### src/rtl/morse_key_classifier.sv
// rtl/morse_key_classifier.sv - debounced Morse key to dot/dash letter classifier
// Collects up to five symbols per letter and presents them through a valid/ready output register.
module morse_key_classifier #(
  parameter int unsigned DEBOUNCE_CYC = 500_000,
  parameter int unsigned DOT_MAX_CYC  = 12_500_000,
  parameter int unsigned GAP_CYC      = 50_000_000
) (
  input  logic       clk,
  input  logic       reset_n,
  input  logic       key_n,
  input  logic       enable,
  input  logic       ready_in,
  output logic       valid_out,
  output logic [4:0] code_out,
  output logic [2:0] len_out,
  output logic       busy,
  output logic       err_o,
  output logic       drop_o
);

  localparam int            CW       = 26;
  localparam logic [CW-1:0] ONE      = CW'(1);
  localparam logic [CW-1:0] CNT_MAX  = '1;
  localparam logic [CW-1:0] DB_LAST  = CW'(DEBOUNCE_CYC - 1);
  localparam logic [CW-1:0] DOT_MAX  = CW'(DOT_MAX_CYC);
  localparam logic [CW-1:0] GAP_LAST = CW'(GAP_CYC - 1);

  typedef enum logic [1:0] {IDLE, PRESS, GAP} state_t;

  state_t        state;
  state_t        state_next;
  logic          key_meta;
  logic          key_s;
  logic          key_db;
  logic [CW-1:0] db_cnt;
  logic [CW-1:0] press_cnt;
  logic [CW-1:0] gap_cnt;
  logic [4:0]    shift;
  logic [2:0]    count;
  logic [4:0]    len_mask;
  logic          sym_done;
  logic          letter_done;

  assign busy     = (state != IDLE);
  assign len_mask = 5'((6'd1 << count) - 6'd1);

  // The raw key is sampled twice before the debouncer ever sees it.
  always_ff @(posedge clk or negedge reset_n) begin
    if (!reset_n) begin
      key_meta <= 1'b1;
      key_s    <= 1'b1;
      key_db   <= 1'b1;
      db_cnt   <= '0;
    end else begin
      key_meta <= key_n;
      key_s    <= key_meta;
      if (key_s == key_db) begin
        db_cnt <= '0;
      end else if (db_cnt == DB_LAST) begin
        key_db <= key_s;
        db_cnt <= '0;
      end else begin
        db_cnt <= db_cnt + ONE;
      end
    end
  end

  always_ff @(posedge clk or negedge reset_n) begin
    if (!reset_n) begin
      state <= IDLE;
    end else begin
      state <= state_next;
    end
  end

  always_comb begin
    state_next  = state;
    sym_done    = 1'b0;
    letter_done = 1'b0;
    if (!enable) begin
      state_next = IDLE;
    end else begin
      case (state)
        IDLE: begin
          if (!key_db) state_next = PRESS;
        end
        PRESS: begin
          if (key_db) begin
            state_next = GAP;
            sym_done   = 1'b1;
          end
        end
        GAP: begin
          if (!key_db) begin
            state_next = PRESS;
          end else if (gap_cnt == GAP_LAST) begin
            state_next  = IDLE;
            letter_done = 1'b1;
          end
        end
        default: state_next = IDLE;
      endcase
    end
  end

  always_ff @(posedge clk or negedge reset_n) begin
    if (!reset_n) begin
      press_cnt <= '0;
      gap_cnt   <= '0;
      shift     <= '0;
      count     <= '0;
    end else if (!enable) begin
      press_cnt <= '0;
      gap_cnt   <= '0;
      shift     <= '0;
      count     <= '0;
    end else begin
      case (state)
        IDLE: press_cnt <= '0;
        PRESS: begin
          if (sym_done) begin
            shift   <= {shift[3:0], (press_cnt >= DOT_MAX)};
            count   <= (count == 3'd6) ? count : count + 3'd1;
            gap_cnt <= '0;
          end else if (press_cnt != CNT_MAX) begin
            press_cnt <= press_cnt + ONE;
          end
        end
        GAP: begin
          if (!key_db) begin
            press_cnt <= '0;
          end else if (letter_done) begin
            shift   <= '0;
            count   <= '0;
            gap_cnt <= '0;
          end else begin
            gap_cnt <= gap_cnt + ONE;
          end
        end
        default: press_cnt <= '0;
      endcase
    end
  end

  // Count 6 means the letter overflowed; an occupied, stalled output drops the new letter.
  always_ff @(posedge clk or negedge reset_n) begin
    if (!reset_n) begin
      valid_out <= 1'b0;
      code_out  <= '0;
      len_out   <= '0;
      err_o     <= 1'b0;
      drop_o    <= 1'b0;
    end else begin
      err_o  <= 1'b0;
      drop_o <= 1'b0;
      if (valid_out && ready_in) valid_out <= 1'b0;
      if (letter_done) begin
        if (count == 3'd6) begin
          err_o <= 1'b1;
        end else if (!valid_out || ready_in) begin
          valid_out <= 1'b1;
          code_out  <= shift & len_mask;
          len_out   <= count;
        end else begin
          drop_o <= 1'b1;
        end
      end
    end
  end

endmodule

### config.mk
export PLATFORM = asap7
export DESIGN_NAME = morse_key_classifier
export DESIGN_NICKNAME = d
export VERILOG_FILES = /design/src/rtl/morse_key_classifier.sv
export SDC_FILE = /design/constraint.sdc
export NUM_CORES = 1
export LEC_CHECK = 0
export BUFFER_PORTS_ARGS = -buffer_cell BUFx2_ASAP7_75t_R
export CAP_MARGIN = 20
export CORE_MARGIN = 1.2
export CORE_UTILIZATION = 35
export CORNER = BC
export CTS_CLUSTER_SIZE = 10
export DETAILED_ROUTE_END_ITERATION = 8
export SLEW_MARGIN = 5
export SYNTH_ARGS = -nofsm -noshare
export SYNTH_HDL_FRONTEND = slang
export SYNTH_SLANG_ARGS = --single-unit
### constraint.sdc
# times in ps, capacitances in fF
create_clock -name clk -period 520 [get_ports clk]
set_input_delay 104 -clock clk [delete_from_list [all_inputs] [get_ports clk]]
set_output_delay 104 -clock clk [all_outputs]
set_load 2 [all_outputs]
==> flow_metrics.py, run 1 <==
metrics = {
    "run_status": {
        "outcome": "complete, no violations",
    },
    "finish": {
        "syn_to_final_growth_pct": 11.18,
        "utilization_pct": 40.24,
        "layout-drive-gt1-share_pct": 21.04,
        "regArea_um2": 38.67,
        "nNetsFinal": 633,
        "multi_input_area_um2": 36.63,
        "n_fill_cell": 1053,
        "antennaDiodeCount": 0,
    },
    "die": {
        "top_level_ports": 17,
        "core_um2": 217.3,
        "row_count": 54,
        "die_w_um": 17.39,
        "fp.dieH_um": 17.39,
        "initial_core_util_pct": 36.20,
        "die-area_um2": 302.4,
    },
    "routing": {
        "antenna_left": 0,
        "wl_m4_um": 77,
        "routed_wl_um": 1351,
        "drt_pass1_iterations": 4,
        "drt-m2-wl_um": 555,
        "via_per_inst": 7.023,
        "drt_iter0_markers": 122,
        "wl_m3_um": 693,
        "num_vias": 5197,
        "drc": 0,
        "wl_per_cell_um": 1.826,
    },
    "placed_design": {
        "dpl.hpwl_um": 935.2,
        "gp_congestion": 0.5516,
        "port_buffers": 16,
    },
    "synth": {
        "synthTopCellsByCount": "102 x DFFASRHQNx1, 50 x NAND2x1, 46 x AND3x1, 38 x OR3x1",
        "synthTopCellsByArea": "DFFASRHQNx1 49%, NAND2x1 5.6%, AND3x1 5.1%",
        "seq_area_frac_synth_pct": 49.16,
        "avgSynthCellArea_um2": 0.1507,
        "synthesis.area_um2": 78.66,
        "ys_seq_elements": 102,
        "synth_top_area_share_pct": 49.16,
        "synth.most_common_cell": "DFFASRHQNx1",
        "synth_ff_type": "DFFASRHQNx1",
        "synth-async-reset-ratio_pct": 100.0,
        "synth_cells": 522,
        "yosysTopAreaCell": "DFFASRHQNx1",
        "ys_warn_count": 1,
        "yosys.cell_types.count": 33,
    },
    "setup_path": {
        "crit_path_end": "db_cnt[18]",
        "cp_slowest_cell": "DFFASRHQNx1",
        "r2r-start": "db_cnt[0]",
        "worst-setup-path-type": "reg2reg",
        "rrSetupSlack_ps": 235,
        "worstPathCellList": "OR5x2, OR5x2, OR4x1, OR4x1, NAND2x1, AND3x2",
        "r2r_end": "db_cnt[18]",
        "cp-start-kind": "flop",
        "worst-endpoint-arrival_ps": 323,
        "cp-startpoint": "db_cnt[0]",
        "cpPeakStageDelay_ps": 56,
        "cp_max_fo": 8,
        "end_kind": "flop",
        "required_ps": 558,
        "reg2reg_depth": 6,
    },
    "cts": {
        "cts.clk_slew.worst_paths_ps": 20,
        "postCtsResizedCells": 0,
        "h-tree-depth": 3,
        "holdBufCountCts": 0,
        "root_buffer": "BUFx4",
        "clkLatencyLatePin_ps": 49,
        "clkSinkCount": 102,
        "cts_buffers": 9,
        "cts_tree": "done",
        "cts_setup_buffers": 0,
        "ctsLongestPathBuffers": 2,
    },
    "global_routing": {
        "grt_max_degree": 39,
        "grt_pass1_vias": 4850,
        "grtUsageTotal_pct": 5.576,
        "grt_overflow": 0,
        "grt_first_pass_wirelength_um": 2249,
    },
    "sta": {
        "drv_slew": 0,
        "final_hold_viol_count": 0,
        "whs_ps": 32.17,
        "clock_skew_ps": 3.128,
        "fin_crit_ps": 285.5,
        "slew_headroom_pct": 55.21,
        "tightest_slew_ps": 143.3,
        "timing.fmax_mhz": 3503,
        "min_period_over_period_pct": 54.90,
        "finalSetupViolations": 0,
        "rsz0062_at_grt": "no",
        "finalSetupTns_ps": 0,
    },
    "run": {
        "drv_cap": 0,
    },
    "power": {
        "vdd_drop_max_v": 0.001174,
        "p_leak_nw": 39.16,
        "powerDensity_nw_per_um2": 4885,
    },
    "min_path": {
        "min_path_type": "reg2reg",
        "min_delay_path_depth": 1,
    },
}
## critical path: cells and delay by family (launching register included)
family           cells  cell delay [ps]
and+or+nand+nor      6              214
DFF                  1               56
## report_power, final
part | switching (mW) | leakage [nW] | internal [mW]
logic | 0.0317 | 27.4 | 0.0233
clock network | 0.0917 | 1.35 | 0.0790
registers | 0.0165 | 10.4 | 0.185
## placed cells by master (no fill, tap or decap), drive strengths merged, types with 3 or more instances in the layout
master	count
XOR2	9
AND2	16
TIEHI	102
AND3	47
AND5	3
OR2	21
INV	34
DFFASRHQN	102
OA211	8
BUF	33
OAI22	9
AND4	8
AOI21	5
AO21	20
OR5	5
OR4	27
AO32	4
NOR2	12
OA21	33
NAND2	50
XNOR2	4
OR3	40
OAI21	34
NOR3	3
## final cells by class
class	instances	share of cell area [%]
inverters	34	1.701
tie cells	102	5.102
flip-flops and latches	102	44.21
clock buffers	15	1.967
multi-input cells	361	41.88
repair buffers	18	1.534
well taps	108	3.601
## flip-flops by register name, summed over array words and instances, names as in the netlist
register and flops:
db_cnt 26, gap_cnt 26, press_cnt 26, code_out 5, shift 5, count 3, len_out 3, state 2
drop_o 1, err_o 1, key_db 1, key_meta 1, key_s 1, valid_out 1
## logic make-up after synthesis
logic type,after synthesis,share of synthesized area [%]
simple gates,232,27.28
compound gates,116,16.63
flops,102,49.16
buf+inv,58,4.226
xor+xnor,13,2.651
other cells,1,0.05561
## per-stage QoR
step | total power [mW] | instance area [um2] | setup slack (ps) | std cells
5_1_grt | 0.4437 | 87.45 | 228.0 | 740
3_3_place_gp | 0.2609 | 85.73 | 197.7 | 725
3_5_place_dp | 0.2620 | 85.73 | 195.5 | 725
4_1_cts | 0.4322 | 87.45 | 235.5 | 740
2_1_floorplan | 0.2528 | 83.08 | 244.6 | 623
6_report | 0.4272 | 87.45 | 234.5 | 740
## metal layers
metal	vias up	GRT usage, %	part of all wire [%]
M5	0	1.674	1.8
M6	0	0	0
M3	223	11.43	51
M4	16	1.034	5.7
M2	3011	13.02	41
M7	-	0	0
M1	1947	-	-
## worst min path at each step
| stage | startpoint | end | slack [ps] |
|---|---|---|---|
| finish | key_meta | key_s | 32 |
| global placement | key_meta | key_s | 33 |
| floorplan | key_meta | key_s | 31 |
| global route | key_meta | key_s | 35 |
| detailed placement | key_meta | key_s | 33 |
| CTS | key_meta | key_s | 33 |
Power figures use the tool's default switching activity.
==> inputs of run 2 (changes only) <==
- clock period: 520 -> 270 ps (I/O delays scaled with it)
==> flow_metrics.py, run 2 (synthesized netlist as in run 1, its figures left out) <==
metrics = {
    "setup_path": {
        "end_kind": "flop",
        "worst-setup-path-type": "reg2reg",
        "rrSetupSlack_ps": 12,
        "reg2reg_depth": 6,
        "required_ps": 307,
        "worstPathCellList": "OR5x2, OR5x2, OR4x1, OR4x1, NAND2x1, AND3x2",
        "worst-endpoint-arrival_ps": 295,
        "r2r_end": "db_cnt[18]",
        "cp_slowest_cell": "DFFASRHQNx1",
        "r2r-start": "db_cnt[2]",
        "cpPeakStageDelay_ps": 52,
        "cp-start-kind": "flop",
        "cp_max_fo": 8,
    },
    "placed_design": {
        "gp_congestion": 0.5618,
        "dpl.hpwl_um": 983,
        "port_buffers": 16,
        "dp.cells": 755,
    },
    "finish": {
        "layout-drive-gt1-share_pct": 24.85,
        "antennaDiodeCount": 0,
        "nNetsFinal": 664,
        "utilization_pct": 41.58,
        "multi_input_area_um2": 36.63,
        "reg.largest.list": "db_cnt (26), gap_cnt (26), press_cnt (26)",
        "n_fill_cell": 1059,
        "final_cells": 772,
        "regArea_um2": 38.67,
        "mostFrequentLayoutCells": "102 x DFFASRHQNx1, 102 x TIEHIx1, 50 x NAND2x1",
        "syn_to_final_growth_pct": 14.87,
    },
    "routing": {
        "wl_m4_um": 87,
        "routed_wl_um": 1371,
        "drt_iter0_markers": 157,
        "via_per_inst": 6.896,
        "drt-m2-wl_um": 562,
        "antenna_left": 0,
        "num_vias": 5324,
        "drc": 0,
        "wl_per_cell_um": 1.776,
        "wl_m3_um": 703,
        "drt_pass1_iterations": 4,
    },
    "cts": {
        "cts_setup_buffers": 0,
        "postCtsResizedCells": 0,
        "cts_tree": "done",
        "clkLatencyLatePin_ps": 50,
        "cts_buffers": 9,
        "h-tree-depth": 3,
        "holdBufCountCts": 1,
        "root_buffer": "BUFx4",
        "clkSinkCount": 102,
        "cts.clk_slew.worst_paths_ps": 23,
        "ctsLongestPathBuffers": 2,
    },
    "min_path": {
        "whs_endpoint": "key_meta",
        "holdCritStartpoint": "key_n",
        "min_delay_path_depth": 2,
        "min_path_type": "in2reg",
    },
    "sta": {
        "slew_headroom_pct": 70.45,
        "whs_ps": 12.18,
        "final_hold_viol_count": 0,
        "finalSetupTns_ps": 0,
        "drv_slew": 0,
        "timing.fmax_mhz": 3869,
        "clock_skew_ps": 3.297,
        "rsz0062_at_grt": "no",
        "finalSetupViolations": 0,
        "tightest_slew_ps": 94.56,
        "min_period_over_period_pct": 95.73,
        "fin_crit_ps": 258.5,
    },
    "power": {
        "p_clk_share_pct": 39.5,
        "vdd_drop_max_v": 0.005422,
        "cellInternalPower_mw": 0.5463,
        "swShare_pct": 34.75,
        "power.switching_mw": 0.2910,
        "finalPower_mw": 0.8374,
        "p_leak_nw": 43.08,
        "seqPwrFrac_pct": 45.4,
        "powerDensity_nw_per_um2": 9268,
        "p_comb_share_pct": 15.1,
    },
    "die": {
        "die_w_um": 17.39,
        "die-area_um2": 302.4,
        "row_count": 54,
        "initial_core_util_pct": 36.20,
        "top_level_ports": 17,
        "fp.dieH_um": 17.39,
        "core_um2": 217.3,
    },
    "run_status": {
        "outcome": "complete, no violations",
    },
    "global_routing": {
        "grtUsageTotal_pct": 5.658,
        "grt_max_degree": 38,
        "grt_pass1_vias": 4869,
        "grt_first_pass_wirelength_um": 2301,
        "grt_overflow": 0,
    },
    "run": {
        "drv_cap": 0,
    },
}
==> run 2: cell count changes in the layout (fill, tap and decap cells not counted) <==
cell,change
INVx5,+1
BUFx6f,+3
INVx4,+2
BUFx8,-1
INVx3,+1
BUFx3,+27
BUFx2,-1
==> run 2: layer usage <==
metal	track usage [%]	up-vias	share of wire, %
M1	-	2010	-
M2	13.29	3083	41
M3	11.48	220	51
M4	1.694	11	6.3
M5	1.112	0	1.2
M6	0	0	0
M7	0	-	0
==> run 2: metrics by stage <==
| stage | cell area, um2 | setup WS (ps) |
|---|---|---|
| 5_1_grt | 90.35 | 5.370 |
| 3_5_place_dp | 88.53 | 16.78 |
| 2_1_floorplan | 83.08 | 3.101 |
| 6_report | 90.35 | 11.54 |
| 4_1_cts | 90.35 | 13.02 |
| 3_3_place_gp | 88.53 | 18.43 |
==> run 2: worst max-delay path by stage <==
stage                          from         end  slack [ps]  depth (start not counted)
final                     db_cnt[2]  db_cnt[18]          12                          6
after global routing      db_cnt[2]  db_cnt[21]           5                          6
after CTS                 db_cnt[2]  db_cnt[21]          13                          6
after detailed placement  db_cnt[2]  db_cnt[18]          17                          6
after global placement    db_cnt[2]  db_cnt[18]          18                          6
after floorplan           db_cnt[0]  db_cnt[18]           3                          7
==> run 2: final cells by class <==
class | count | share of cell area, %
timing repair buffer | 49 | 4.664
sequential | 102 | 42.79
tie | 102 | 4.938
multi-input combinational | 361 | 40.54
inverter | 34 | 1.646
clock buffer | 12 | 1.549
tap | 108 | 3.486
clock inverter | 4 | 0.3873
==> run 2: power by group through the flow <==
| stage | Clock, mW | Sequential, mW | Combinational, mW |
|---|---|---|---|
| 2_1_floorplan | 0 | 0.387 | 0.0997 |
| 3_3_place_gp | 0 | 0.391 | 0.124 |
| 3_5_place_dp | 0 | 0.391 | 0.126 |
| 4_1_cts | 0.339 | 0.380 | 0.127 |
| 5_1_grt | 0.352 | 0.382 | 0.134 |
| 6_report | 0.331 | 0.380 | 0.127 |
==> run 2: critical path, delay by kind of cell (launching register included) <==
kind / cells / cell delay (ps)
flops: 1 / 52
simple gates: 6 / 192
==> inputs of run 3 (changes only) <==
- ABC_AREA: default -> 1
==> flow_metrics.py, run 3 <==
metrics = {
    "synth": {
        "synth_cells": 716,
        "yosys.cell_types.count": 27,
        "synthTopCellsByArea": "DFFASRHQNx1 41%, NAND2x1 10%, NOR2x1 8.4%",
        "seq_area_frac_synth_pct": 40.64,
        "yosysTopAreaCell": "DFFASRHQNx1",
        "ys_warn_count": 1,
        "synth_ff_type": "DFFASRHQNx1",
        "synth.most_common_cell": "NAND2x1",
        "synth-async-reset-ratio_pct": 100.0,
        "synthTopCellsByCount": "114 x NAND2x1, 102 x DFFASRHQNx1, 101 x INVx1, 91 x NOR2x1, 56 x AND3x1",
        "ys_seq_elements": 102,
        "synthesis.area_um2": 95.15,
        "synth_top_area_share_pct": 40.64,
        "avgSynthCellArea_um2": 0.1329,
    },
    "cts": {
        "ctsLongestPathBuffers": 2,
        "holdBufCountCts": 1,
        "postCtsResizedCells": 0,
        "clkSinkCount": 102,
        "h-tree-depth": 3,
        "root_buffer": "BUFx4",
        "clkLatencyLatePin_ps": 52,
        "cts_buffers": 9,
        "cts.clk_slew.worst_paths_ps": 25,
        "cts_tree": "done",
        "cts_setup_buffers": 0,
    },
    "finish": {
        "layout-drive-gt1-share_pct": 15.67,
        "reg.largest.list": "db_cnt (26), gap_cnt (26), press_cnt (26)",
        "multi_input_area_um2": 50.88,
        "fin_area_um2": 106.6,
        "utilization_pct": 40.10,
        "antennaDiodeCount": 0,
        "n_fill_cell": 1385,
        "nNetsFinal": 849,
        "layout_commonest_cell": "NAND2x1",
        "mostFrequentLayoutCells": "114 x NAND2x1, 102 x DFFASRHQNx1, 102 x TIEHIx1",
        "regArea_um2": 38.67,
        "syn_to_final_growth_pct": 12.07,
    },
    "routing": {
        "drt_iter0_markers": 140,
        "wl_m4_um": 83,
        "drt_pass1_iterations": 3,
        "num_vias": 6146,
        "wl_m3_um": 801,
        "via_per_inst": 6.343,
        "wl_per_cell_um": 1.690,
        "drt-m2-wl_um": 730,
        "antenna_left": 0,
        "drc": 0,
        "routed_wl_um": 1638,
    },
    "die": {
        "row_count": 60,
        "initial_core_util_pct": 35.78,
        "die-area_um2": 356.8,
        "core_um2": 265.9,
        "fp.dieH_um": 18.89,
        "die_w_um": 18.89,
        "top_level_ports": 17,
    },
    "global_routing": {
        "grt_overflow": 0,
        "grt_max_degree": 34,
        "grt_pass1_vias": 5659,
        "grt_first_pass_wirelength_um": 2739,
        "grtUsageTotal_pct": 5.698,
    },
    "sta": {
        "drv_slew": 0,
        "whs_ps": 9.528,
        "setup_ws_ps": 24.95,
        "slew_headroom_pct": 70.36,
        "finalSetupViolations": 0,
        "tightest_slew_ps": 94.86,
        "clock_skew_ps": 5.113,
        "min_period_over_period_pct": 90.76,
        "timing.fmax_mhz": 4081,
        "rsz0062_at_grt": "no",
        "finalSetupTns_ps": 0,
        "final_hold_viol_count": 0,
        "fin_crit_ps": 245.0,
    },
    "power": {
        "vdd_drop_max_v": 0.004518,
        "powerDensity_nw_per_um2": 7176,
        "p_leak_nw": 49.08,
    },
    "setup_path": {
        "end_kind": "flop",
        "worstPathCellList": "INVx1, NOR2x1, NOR2x1, OAI21x1, NAND2x2, NOR2x2, AND2x2, XOR2x2, NOR2x1",
        "cpPeakStageDelay_ps": 58,
        "cp_max_fo": 7,
        "cp_slowest_cell": "DFFASRHQNx1",
        "cpLargestDelayFamily": "simple AND/OR/NAND/NOR gates",
        "crit_buf_inv": 1,
        "cpMostUsedCell": "NOR2x1",
        "worst-setup-path-type": "reg2reg",
        "required_ps": 308,
        "worst-endpoint-arrival_ps": 283,
        "cp-start-kind": "flop",
    },
    "placed_design": {
        "gp_congestion": 0.5417,
        "place_ws_ps": 29.65,
        "dpl_cell_area_um2": 104.3,
        "dpl.hpwl_um": 1229,
        "port_buffers": 16,
    },
    "run_status": {
        "outcome": "complete, no violations",
    },
    "min_path": {
        "min_path_type": "in2reg",
    },
    "run": {
        "drv_cap": 0,
    },
}
==> run 3: cell count changes in the layout (fill, tap and decap cells not counted), moves of 19 or more <==
cell,delta
NAND3x1,+22
BUFx3,-19
NOR2x1,+79
INVx1,+67
OR3x1,-33
OA21x2,-20
NAND2x1,+64
OR4x1,-23
AND2x2,+27
==> run 3: per-layer routing <==
| metal | share of wire, % | up-vias | track usage (%) |
|---|---|---|---|
| M6 | 0 | 0 | 0 |
| M7 | 0 | - | 0 |
| M1 | - | 2441 | - |
| M5 | 1.3 | 0 | 1.211 |
| M2 | 45 | 3540 | 14.08 |
| M3 | 49 | 148 | 11.19 |
| M4 | 5.1 | 17 | 1.344 |
==> run 3: worst reg2reg max path, stage delays in order, from the launching register on <==
cell	delay, ps
DFFASRHQNx1	58
INVx1	19
NOR2x1	18
NOR2x1	12
OAI21x1	22
NAND2x2	29
NOR2x2	22
AND2x2	25
XOR2x2	20
NOR2x1	7
==> run 3: kinds of logic after synthesis <==
kind of cell,share of synthesized area [%]
xor+xnor,2.528
compound gates,13.44
other cells,0.04597
simple gates,37.51
buf+inv,5.838
flops,40.64
==> run 3: final timing paths <==
path	slack (ps)	cells past startpoint	to	from
hold reg to reg	32	1	key_s	key_meta
hold / removal	10	2	key_meta	key_n
min in group asynchronous	12	1	press_cnt[13]	reset_n
setup reg to reg	25	9	gap_cnt[15]	state[1]
max in group asynchronous	177	2	gap_cnt[15]	reset_n
setup / recovery	25	9	gap_cnt[15]	state[1]
==> run 3: metrics by stage <==
stage | std cells | total power, mW
after CTS | 969 | 0.7729
after global placement | 952 | 0.4196
after global routing | 969 | 0.7939
after floorplan | 817 | 0.4005
final | 969 | 0.7652
after detailed placement | 952 | 0.4201
==> run 3: final cells by class <==
class / instances / share of cell area, %
tap: 120 / 3.281
clock buffer: 11 / 1.244
multi-input combinational: 499 / 47.72
clock inverter: 5 / 0.9161
inverter: 101 / 4.143
tie: 102 / 4.184
sequential: 102 / 36.26
timing repair buffer: 29 / 2.256
==> run 3: report_power, final <==
| group | leakage (nW) | internal (mW) | switching (mW) | total (mW) |
|---|---|---|---|---|
| clock | 1.51 | 0.140 | 0.216 | 0.356 |
| combinational | 37.3 | 0.0197 | 0.0571 | 0.0768 |
| sequential | 10.3 | 0.323 | 0.00933 | 0.332 |
